[src/rtl/onehot_rr_arb_if.sv]
// Handshake bundle between the requesters and the one-hot round-robin arbiter.
interface onehot_rr_arb_if #(
  parameter int WORDCOUNT = 4,
  parameter int IDXW      = 2
);
  logic [WORDCOUNT-1:0] req;
  logic [WORDCOUNT-1:0] last;
  logic                 rdy;
  logic [WORDCOUNT-1:0] grant;
  logic [IDXW-1:0]      gidx;
  logic                 vld;
  logic                 eob;

  modport master (
    output req, last, rdy,
    input  grant, gidx, vld, eob
  );

  modport slave (
    input  req, last, rdy,
    output grant, gidx, vld, eob
  );
endinterface

[src/rtl/onehot_rr_arb.sv]
// Burst-level round-robin arbiter with a registered one-hot grant that drives
// a downstream word mux select directly. A grant is held for a whole burst and
// only moves on the accepted beat that carries last.
//
// state | meaning
// IDLE  | no grant; next requester found by scanning from ptr
// BUSY  | one requester owns the mux until its eob
module onehot_rr_arb #(
  parameter int WORDCOUNT = 4,
  parameter int IDXW      = 2
) (
  input logic              c,
  input logic              r,
  onehot_rr_arb_if.slave   bus
);

  typedef enum logic {IDLE = 1'b0, BUSY = 1'b1} state_t;

  state_t               state_q, state_d;
  logic [WORDCOUNT-1:0] grant_q, grant_d;
  logic [IDXW-1:0]      gidx_q, gidx_d;
  logic [IDXW-1:0]      ptr_q, ptr_d;

  logic [IDXW-1:0]      ptr_nxt;
  logic [IDXW-1:0]      scan_start;
  logic [WORDCOUNT-1:0] scan_cand;
  logic [IDXW:0]        pick_res;
  logic                 vld;
  logic                 eob;

  // First set bit of cand scanning start, start+1, ... with wrap at WORDCOUNT.
  // Returns {found, index}. Scanning downwards lets the smallest offset win.
  function automatic logic [IDXW:0] pick(input logic [WORDCOUNT-1:0] cand,
                                         input logic [IDXW-1:0]      start);
    logic [IDXW:0] res;
    int            j;
    res = '0;
    for (int i = WORDCOUNT - 1; i >= 0; i--) begin
      j = int'(start) + i;
      if (j >= WORDCOUNT) j = j - WORDCOUNT;
      if (cand[j]) res = {1'b1, IDXW'(j)};
    end
    return res;
  endfunction

  // State, grant, index and priority pointer registers.
  always_ff @(posedge c) begin
    if (r) begin
      state_q <= IDLE;
      grant_q <= '0;
      gidx_q  <= '0;
      ptr_q   <= '0;
    end else begin
      state_q <= state_d;
      grant_q <= grant_d;
      gidx_q  <= gidx_d;
      ptr_q   <= ptr_d;
    end
  end

  // Next-state: pick a winner from IDLE, or hand over on eob with the finisher masked.
  always_comb begin
    state_d    = state_q;
    grant_d    = grant_q;
    gidx_d     = gidx_q;
    ptr_d      = ptr_q;
    // Explicit wrap keeps ptr below WORDCOUNT when it is not a power of two.
    ptr_nxt    = (gidx_q == IDXW'(WORDCOUNT - 1)) ? '0 : gidx_q + 1'b1;
    scan_start = ptr_q;
    scan_cand  = bus.req;
    if (state_q == BUSY) begin
      scan_start = ptr_nxt;
      scan_cand  = bus.req & ~grant_q;
    end
    pick_res = pick(scan_cand, scan_start);
    case (state_q)
      IDLE: begin
        if (pick_res[IDXW]) begin
          state_d = BUSY;
          grant_d = {{(WORDCOUNT-1){1'b0}}, 1'b1} << pick_res[IDXW-1:0];
          gidx_d  = pick_res[IDXW-1:0];
        end
      end
      BUSY: begin
        if (eob) begin
          ptr_d = ptr_nxt;
          if (pick_res[IDXW]) begin
            grant_d = {{(WORDCOUNT-1){1'b0}}, 1'b1} << pick_res[IDXW-1:0];
            gidx_d  = pick_res[IDXW-1:0];
          end else begin
            state_d = IDLE;
            grant_d = '0;
            gidx_d  = '0;
          end
        end
      end
      default: begin
        state_d = IDLE;
        grant_d = '0;
        gidx_d  = '0;
      end
    endcase
  end

  // Outputs: beat valid and end-of-burst qualified by the current grant.
  always_comb begin
    vld = |(grant_q & bus.req);
    eob = vld & bus.rdy & |(grant_q & bus.last);
  end

  assign bus.grant = grant_q;
  assign bus.gidx  = gidx_q;
  assign bus.vld   = vld;
  assign bus.eob   = eob;

endmodule
[src/flat_wrapper.sv]
// flat-port wrapper written by rule: the top's interface ports become plain ports
module onehot_rr_arb_flat 
#(
  parameter int WORDCOUNT = 4,
  parameter int IDXW      = 2
)
  (c, r, bus_req, bus_last, bus_rdy, bus_grant, bus_gidx, bus_vld, bus_eob);
  onehot_rr_arb_if #(.WORDCOUNT(WORDCOUNT), .IDXW(IDXW)) bus_i ();
  input logic c;
  input logic r;
  input wire logic [$bits(bus_i.req)-1:0] bus_req;
  input wire logic [$bits(bus_i.last)-1:0] bus_last;
  input wire logic [$bits(bus_i.rdy)-1:0] bus_rdy;
  output wire logic [$bits(bus_i.grant)-1:0] bus_grant;
  output wire logic [$bits(bus_i.gidx)-1:0] bus_gidx;
  output wire logic [$bits(bus_i.vld)-1:0] bus_vld;
  output wire logic [$bits(bus_i.eob)-1:0] bus_eob;
  assign bus_i.req = bus_req;
  assign bus_i.last = bus_last;
  assign bus_i.rdy = bus_rdy;
  assign bus_grant = bus_i.grant;
  assign bus_gidx = bus_i.gidx;
  assign bus_vld = bus_i.vld;
  assign bus_eob = bus_i.eob;
  onehot_rr_arb #(.WORDCOUNT(WORDCOUNT), .IDXW(IDXW)) u_core (.c(c), .r(r), .bus(bus_i));
endmodule
[config.mk]
export PLATFORM = asap7
export DESIGN_NAME = onehot_rr_arb_flat
export DESIGN_NICKNAME = d
export VERILOG_FILES = /design/src/rtl/onehot_rr_arb_if.sv /design/src/rtl/onehot_rr_arb.sv /design/src/flat_wrapper.sv
export SDC_FILE = /design/constraint.sdc
export NUM_CORES = 1
export LEC_CHECK = 0
export BUFFER_PORTS_ARGS = -buffer_cell BUFx2_ASAP7_75t_R
export CORE_UTILIZATION = 35
export CORNER = BC
export DETAILED_ROUTE_END_ITERATION = 7
export PLACE_DENSITY_LB_ADDON = 0.08
export RECOVER_POWER = 25
export SKIP_CTS_REPAIR_TIMING = 1
export SLEW_MARGIN = 10
export SYNTH_ARGS = -nofsm -noshare
export SYNTH_HDL_FRONTEND = slang
export SYNTH_SLANG_ARGS = --single-unit
[constraint.sdc]
# times in ps, capacitances in fF
create_clock -name c -period 283 [get_ports c]
set_input_delay 56.6 -clock c [delete_from_list [all_inputs] [get_ports c]]
set_output_delay 56.6 -clock c [all_outputs]
set_load 1 [all_outputs]
==> results of run 1 <==
[where the power goes]
part,leakage [nW],switching [mW],internal [mW],total [mW]
combinational,5.53,0.0248,0.0242,0.0490
clock,0.174,0.0167,0.0187,0.0354
sequential,1.46,0.00664,0.0532,0.0599
total,7.16,0.0481,0.0961,0.144
[cell usage in the layout, fill, tap and decap left out]
cell / instances
BUFx2: 22
NAND2x1: 14
DFFHQNx1: 9
OA21x2: 7
NOR2x1: 7
INVx1: 5
OA211x2: 5
AOI22x1: 4
OAI21x1: 4
INVx3: 2
AOI21x1: 2
AO21x1: 2
AO32x2: 2
AO32x1: 2
INVx4: 1
AND3x1: 1
AND3x4: 1
XOR2x2: 1
OR2x6: 1
AND4x1: 1
OR3x1: 1
AND2x2: 1
AO221x2: 1
NOR2x2: 1
[worst paths after layout]
path,start,end,cells after the start
worst min-delay path,r,u_core.state_q,2
worst max register to register,u_core.state_q,u_core.bus.grant[2],6
worst min register to register,u_core.ptr_q[1],u_core.ptr_q[1],2
worst max-delay path,u_core.state_q,u_core.bus.grant[2],6
[sequential cells by signal (all words and copies together) (netlist names)]
register          count
u_core.state_q        1
u_core.bus.gidx       2
u_core.bus.grant      4
u_core.ptr_q          2
[final cells by class]
cell class	count	area [µm²]	area share (%)
sequential	9	2.624	21.71
timing repair buffer	18	1.312	10.86
tap	38	1.108	9.168
multi-input combinational	58	6.299	52.11
clock buffer	4	0.2916	2.413
inverter	8	0.4520	3.739
[logic make-up after synthesis]
logic type / count (synthesis)
AND/OR/NAND/NOR: 28
XOR/XNOR: 1
AO/OA/AOI/OAI: 29
buffers and inverters: 11
flip-flops: 9
[stage by stage]
step | util [%] | hold slack (ps) | total power, mW | setup slack [ps]
floorplan | - | 54.70 | 0.1008 | 94.94
global placement | 43.95 | 57.79 | 0.1110 | 67.89
detailed placement | 43.95 | 57.44 | 0.1107 | 66.40
CTS | 45.04 | 45.85 | 0.1450 | 70.38
global route | 44.98 | 44.99 | 0.1493 | 62.79
finish | 44.98 | 46.27 | 0.1442 | 70.37
[metal layers]
layer | wire [µm] | vias to the layer above | GRT usage [%]
M1 | - | 313 | -
M2 | 72 | 397 | 9.673
M3 | 87 | 37 | 9.248
M4 | 10 | 19 | 1.868
M5 | 11 | 0 | 2.076
M6 | 0 | 0 | 0
M7 | 0 | - | 0
==> flow_metrics.py, run 1 <==
metrics = {
    "pwr": {
        "p_leak_nw": 7.162,
        "p_per_area_nw_per_um2": 11930,
        "ir_worst_vdd_mv": 3.143,
    },
    "logic_synthesis": {
        "synth_largest_area_cell": "DFFHQNx1",
        "yosysWarnings": 1,
        "syn_area_per_cell_um2": 0.1252,
        "synth-simple-area-share_pct": 27.91,
        "ys.flop_type": "DFFHQNx1",
        "synthArstFlopShare_pct": 0,
        "yosys-top-cells-count": "NAND2x1 (14), DFFHQNx1 (9), NOR2x1 (7), OA21x2 (7), OA211x2 (5)",
        "synth_nets": 89,
        "synth_top_area_share_pct": 26.87,
        "synth_comb_area_leader": "compound AO/OA/AOI/OAI gates",
        "ys_types": 26,
        "synth_cells": 78,
        "ys_seq_area_share_pct": 26.87,
        "synthMostInstantiatedCell": "NAND2x1",
        "synth-compound-area-share_pct": 34.93,
        "yosys_register_bits": 9,
        "synthXorXnorAreaFrac_pct": 1.642,
        "synthAdderAreaFrac_pct": 0,
        "synth.cell_area_um2": 9.769,
        "yosys-top-cells-area": "DFFHQNx1 (27%), NAND2x1 (13%), OA21x2 (7.3%), NOR2x1 (6.3%), AOI22x1 (6.0%)",
    },
    "global_route": {
        "grt_pass1_vias": 785,
        "grt-ovfl-total": 0,
        "grt_max_degree": 14,
        "grt_first_pass_wirelength_um": 308,
        "grt_usage_pct": 4.666,
    },
    "route": {
        "wl_um": 182,
        "routed_via_density": 5.674,
        "drtPass1Iterations": 3,
        "vias": 766,
        "antenna_left": 0,
        "post_drt_wl_per_cell_um": 1.348,
        "drt_iter0_drc": 17,
        "post-route-drc-count": 0,
    },
    "placement": {
        "placed_area_um2": 11.81,
        "gp_congestion": 0.4748,
        "dp_cells": 131,
        "post-dp-hpwl_um": 156.8,
        "place.port_buffers": 18,
    },
    "cts": {
        "clock_sinks": 9,
        "clk_pin_slew_worst_paths_ps": 13,
        "cts_max_path_buffers": 2,
        "cts_buffers": 3,
        "cts_tree": "built",
        "clock_latency_ps": 28,
        "clockRootBuffer": "BUFx2",
        "htreeDepth": 1,
    },
    "layout": {
        "areaGrowthSynthToFinish_pct": 23.73,
        "drive_gt1_share_pct": 46.39,
        "fill_cells": 155,
        "final_nets": 109,
        "antenna_cells": 0,
        "finalNonFillerCells": 135,
        "stdcell_area_um2": 12.09,
    },
    "timing": {
        "setup-tns-final_ps": 0,
        "finClkSkew_ps": 1.215,
        "rsz0062_at_grt": "false",
        "slew-limit-headroom_pct": 73.36,
        "setup_viol": 0,
        "hold_violations": 0,
        "drv_slew": 0,
        "fin_crit_sh_pct": 75.13,
        "min_period_ps": 212.6,
        "max_freq_ghz": 4.703,
        "worst_pin_slew_ps": 85.24,
    },
    "setup_path": {
        "cp-end-kind": "register",
        "cp-start-kind": "register",
        "crit_top_cell": "OA21x2",
        "crit_path_cell_trace": "OA21x2 > NOR2x1 > AND3x4 > OA21x2 > NOR2x2 > AO32x2",
        "cp_data_required_time_ps": 304,
        "crit_path_top_delay_cell": "DFFHQNx1",
        "cp_top_family": "compound AO/OA/AOI/OAI gates",
        "critical_path_buf_inv_count": 0,
        "crit_type": "reg2reg",
        "reg2reg_setup_slack_ps": 70,
        "slowest_delay_ps": 73,
        "cp_max_fo": 13,
        "critPathArrivalTime_ps": 234,
    },
    "worst_hold_path": {
        "hp-class": "in2reg",
    },
    "die": {
        "start_util_pct": 36.36,
        "dieWidth_um": 7.283,
        "fp.dieH_um": 7.283,
        "coreArea_um2": 26.87,
        "io-pin-count": 19,
        "dieArea_um2": 53.04,
        "row_count": 19,
    },
    "run_status": {
        "status": "finished clean",
    },
    "run": {
        "maxCapViolCount": 0,
    },
}
Power figures use the tool's default switching activity.
==> inputs of run 2 (changes only) <==
clock period = 190 ps   (was 283 ps; I/O delays follow)
==> run 2 against run 1 <==
Clock-buffer cell count did not move. Via count increased by 5.1%. First-iteration DRC count fell by 82%. Highest routed layer unchanged. Cell area up 11%. Combinational power rose by 85%. Sequential share of layout area fell by 1.9 points. Global-route usage increased by 0.15 points. Cell count up 10%. Critical path depth decreased by 1. Critical endpoint is now bus_eob. Total power is 60% higher. Flip-flop and latch count unchanged.
==> flow_metrics.py, run 2 (synthesis results as in run 1) <==
metrics = {
    "run": {
        "maxCapViolCount": 0,
    },
    "setup_path": {
        "cp-start-kind": "register",
        "r2r_start": "u_core.state_q",
        "crit_type": "reg2out",
        "cp_data_required_time_ps": 152,
        "reg2reg_setup_slack_ps": 4,
        "cp_max_fo": 3,
        "worstSetupStartpoint": "u_core.bus.grant[3]",
        "critPathArrivalTime_ps": 150,
        "cp-end-kind": "output pin",
        "crit_end": "bus_eob",
        "rr_worst_depth": 7,
        "reg2reg_to": "u_core.bus.grant[2]",
    },
    "timing": {
        "hold_violations": 0,
        "setup-tns-final_ps": 0,
        "slew-limit-headroom_pct": 89.42,
        "max_freq_ghz": 5.330,
        "drv_slew": 0,
        "fin_crit_sh_pct": 98.74,
        "fin_ws_ps": 2.393,
        "worst_pin_slew_ps": 33.86,
        "min_period_ps": 187.6,
        "finClkSkew_ps": 1.290,
        "hold_slack_ps": 27.57,
        "rsz0062_at_grt": "true",
        "setup_viol": 0,
    },
    "cts": {
        "cts_buffers": 3,
        "clock_sinks": 9,
        "clk_pin_slew_worst_paths_ps": 13,
        "clock_latency_ps": 28,
        "cts_tree": "built",
        "clockRootBuffer": "BUFx2",
        "htreeDepth": 1,
        "cts_max_path_buffers": 2,
    },
    "global_route": {
        "grt_first_pass_wirelength_um": 324,
        "grt_pass1_vias": 816,
        "grt_max_degree": 10,
        "grt-ovfl-total": 0,
        "grt_usage_pct": 4.820,
    },
    "layout": {
        "areaGrowthSynthToFinish_pct": 37.61,
        "multiInputGateArea_um2": 6.299,
        "largest_reg_flops": 4,
        "final_nets": 123,
        "antenna_cells": 0,
        "drive_gt1_share_pct": 56.76,
        "fill_cells": 160,
        "final_cell_mix": "BUFx2 (21), NAND2x1 (14), BUFx3 (14)",
        "regArea_um2": 2.668,
        "final_common_cell": "BUFx2",
    },
    "route": {
        "routed_via_density": 5.403,
        "post_drt_wl_per_cell_um": 1.349,
        "drtPass1Iterations": 2,
        "antenna_left": 0,
        "drt_iter0_drc": 3,
        "post-route-drc-count": 0,
        "wl_um": 201,
        "vias": 805,
    },
    "die": {
        "fp.dieH_um": 7.283,
        "dieWidth_um": 7.283,
        "dieArea_um2": 53.04,
        "io-pin-count": 19,
        "start_util_pct": 36.36,
        "coreArea_um2": 26.87,
        "row_count": 19,
    },
    "pwr": {
        "p_per_area_nw_per_um2": 17140,
        "power_mw": 0.2304,
        "ir_worst_vdd_mv": 5.136,
        "p_leak_nw": 8.961,
    },
    "worst_hold_path": {
        "hp-class": "in2reg",
        "min_from": "r",
        "whs_path_depth": 2,
    },
    "placement": {
        "post-dp-hpwl_um": 170.7,
        "dp_slack_ps": 2.372,
        "place.port_buffers": 18,
        "gp_congestion": 0.4725,
    },
    "run_status": {
        "status": "finished clean",
    },
}
run 2: per-layer routing:
layer / wire length [µm] / track usage (%) / share of wire [%] / up-vias
M5: 12 / 2.159 / 6.0 / 0
M2: 78 / 9.731 / 39 / 410
M7: 0 / 0 / 0 / -
M4: 11 / 1.462 / 5.5 / 19
M6: 0 / 0 / 0 / 0
M3: 98 / 10.11 / 49 / 35
M1: - / - / - / 341
run 2: metrics by stage:
stage / instances / area [µm²] / utilization (%)
after floorplan: 78 / 9.769 / -
after global placement: 139 / 12.57 / 46.77
after detailed placement: 139 / 12.57 / 46.77
after CTS: 143 / 12.86 / 47.86
after global routing: 149 / 13.44 / 50.03
final: 149 / 13.44 / 50.03
run 2: report_power, final:
group | leakage [nW] | total (mW) | internal [mW] | switching, mW
clock network | 0.174 | 0.0531 | 0.0278 | 0.0252
logic | 7.20 | 0.0908 | 0.0471 | 0.0437
registers | 1.59 | 0.0866 | 0.0799 | 0.00673
total | 8.96 | 0.230 | 0.155 | 0.0756
run 2: worst max-delay path, stage by stage, from the launching register on:
cell	delay, ps
DFFHQNx2	49
INVx3	11
AOI22x1	13
NAND2x1	13
AND3x1	22
BUFx3	14
run 2: area by class of cell:
| class | instances | share of cell area, % |
|---|---|---|
| well taps | 38 | 8.243 |
| repair buffers | 32 | 19.41 |
| inverters | 8 | 3.471 |
| multi-input cells | 58 | 46.85 |
| flip-flops and latches | 9 | 19.85 |
| clock buffers | 4 | 2.169 |
run 2: how the worst min path moves through the flow:
stage                 endpoint  slack, ps
3_3_place_gp   u_core.ptr_q[1]         57
6_report        u_core.state_q         28
2_1_floorplan   u_core.state_q         52
3_5_place_dp   u_core.ptr_q[1]         57
5_1_grt         u_core.state_q         28
4_1_cts         u_core.state_q         27
==> inputs of run 3 (changes only) <==
CORE_UTILIZATION = 47   (was 35)
==> run 3 against run 2 <==
Cell area rose by 1.2%. Flip-flop and latch count stayed put. Critical path depth unchanged. Clock skew increased by 0.30 ps. Critical path type unchanged.
==> flow_metrics.py, run 3 (synthesis results as in run 1) <==
metrics = {
    "timing": {
        "slew-limit-headroom_pct": 89.43,
        "drv_slew": 0,
        "max_freq_ghz": 5.344,
        "worst_pin_slew_ps": 33.84,
        "min_period_ps": 187.1,
        "setup_viol": 0,
        "finClkSkew_ps": 1.595,
        "rsz0062_at_grt": "true",
        "hold_violations": 0,
        "fin_crit_sh_pct": 98.49,
    },
    "placement": {
        "dp_cells": 132,
        "placed_area_um2": 12.31,
        "gp_congestion": 0.4834,
        "post-dp-hpwl_um": 167.7,
        "place.port_buffers": 18,
    },
    "route": {
        "drtPass1Iterations": 2,
        "drt_iter0_drc": 14,
        "wl_um": 209,
        "routed_via_density": 5.767,
        "vias": 842,
        "post_drt_wl_per_cell_um": 1.432,
        "antenna_left": 0,
        "post-route-drc-count": 0,
    },
    "cts": {
        "clock_sinks": 9,
        "clock_latency_ps": 29,
        "htreeDepth": 1,
        "clockRootBuffer": "BUFx2",
        "clk_pin_slew_worst_paths_ps": 13,
        "cts_buffers": 3,
        "cts_tree": "built",
        "cts_max_path_buffers": 2,
    },
    "pwr": {
        "power.switching_mw": 0.07675,
        "clkPwrFrac_pct": 23.0,
        "p_comb_share_pct": 39.9,
        "power.internal_mw": 0.1563,
        "seqPwrFrac_pct": 37.2,
        "switching_share_pct": 32.93,
        "p_leak_nw": 9.235,
        "p_per_area_nw_per_um2": 17130,
        "ir_worst_vdd_mv": 4.048,
    },
    "setup_path": {
        "cp_max_fo": 4,
        "cp_data_required_time_ps": 152,
        "cp-start-kind": "register",
        "crit_type": "reg2out",
        "critPathArrivalTime_ps": 149,
        "r2r_start": "u_core.state_q",
        "rr_worst_depth": 7,
        "reg2reg_setup_slack_ps": 5,
        "reg2reg_to": "u_core.bus.grant[2]",
        "cp-end-kind": "output pin",
    },
    "global_route": {
        "grt_max_degree": 10,
        "grt_first_pass_wirelength_um": 308,
        "grt-ovfl-total": 0,
        "grt_pass1_vias": 812,
        "grt_usage_pct": 5.887,
    },
    "die": {
        "io-pin-count": 19,
        "fp.dieH_um": 6.558,
        "dieWidth_um": 6.558,
        "dieArea_um2": 43.01,
        "start_util_pct": 50.45,
        "row_count": 16,
        "coreArea_um2": 19.36,
    },
    "layout": {
        "stdcell_area_um2": 13.60,
        "areaGrowthSynthToFinish_pct": 39.25,
        "drive_gt1_share_pct": 57.89,
        "antenna_cells": 0,
        "final_nets": 126,
        "final_common_cell": "BUFx2",
        "finalNonFillerCells": 146,
        "largest_reg_flops": 4,
        "final_cell_mix": "BUFx2 (21), BUFx3 (15), NAND2x1 (14)",
    },
    "run": {
        "maxCapViolCount": 0,
    },
    "worst_hold_path": {
        "holdPathEnd": "u_core.state_q",
        "min_from": "r",
        "whs_path_depth": 2,
        "hp-class": "in2reg",
    },
    "run_status": {
        "status": "finished clean",
    },
}
## run 3: cell types whose count changed in the layout (fill, tap and decap cells not counted), sizes merged
| cell | change |
|---|---|
| BUF | +2 |
| OA21 | +1 |
## run 3: final cells by class
| class | instances | area [µm²] |
|---|---|---|
| tap | 32 | 0.9331 |
| inverter | 8 | 0.4666 |
| fill | 130 | 5.759 |
| sequential | 9 | 2.668 |
| clock buffer | 4 | 0.2916 |
| multi-input combinational | 59 | 6.401 |
| timing repair buffer | 34 | 2.843 |
## run 3: power groups by stage
stage | Clock [mW] | Combinational [mW] | Sequential, mW
after global routing | 0.0564 | 0.0966 | 0.0869
after floorplan | 0 | 0.0613 | 0.0889
final | 0.0535 | 0.0930 | 0.0866
after global placement | 0 | 0.0816 | 0.0889
after CTS | 0.0530 | 0.0826 | 0.0866
after detailed placement | 0 | 0.0824 | 0.0888
## run 3: worst max-delay path: stages (launching register included)
cell,delay [ps]
DFFHQNx2,52
INVx4,10
AOI22x1,10
NAND2x1,13
AND3x1,22
BUFx3,14
## run 3: how the worst max path moves through the flow
stage,from,endpoint,slack [ps]
floorplan,u_core.state_q,u_core.bus.grant[0],2
global placement,u_core.state_q,u_core.bus.grant[2],2
detailed placement,u_core.state_q,u_core.bus.grant[2],-0.7
CTS,u_core.bus.grant[3],bus_eob,-2
global route,u_core.bus.grant[2],bus_eob,-1
finish,u_core.bus.grant[1],bus_eob,3
## run 3: per-layer routing
| layer | up-vias | wire, µm | track usage, % |
|---|---|---|---|
| M3 | 45 | 101 | 11.54 |
| M4 | 21 | 12 | 1.584 |
| M7 | - | 0 | 0 |
| M5 | 0 | 20 | 4.158 |
| M1 | 349 | - | - |
| M6 | 0 | 0 | 0 |
| M2 | 427 | 76 | 11.60 |
## run 3: stage by stage
stage | hold slack (ps) | TNS (ps) | util [%] | setup WS (ps) | total power, mW
final | 26.99 | 0 | 70.26 | 2.865 | 0.2331
after global routing | 26.45 | -1.489 | 70.26 | -1.489 | 0.2400
after CTS | 27.05 | -2.399 | 65.06 | -2.399 | 0.2223
after detailed placement | 57.69 | -1.469 | 63.55 | -0.7397 | 0.1712
after global placement | 57.82 | 0 | 63.55 | 1.850 | 0.1705
after floorplan | 52.48 | 0 | - | 1.938 | 0.1502
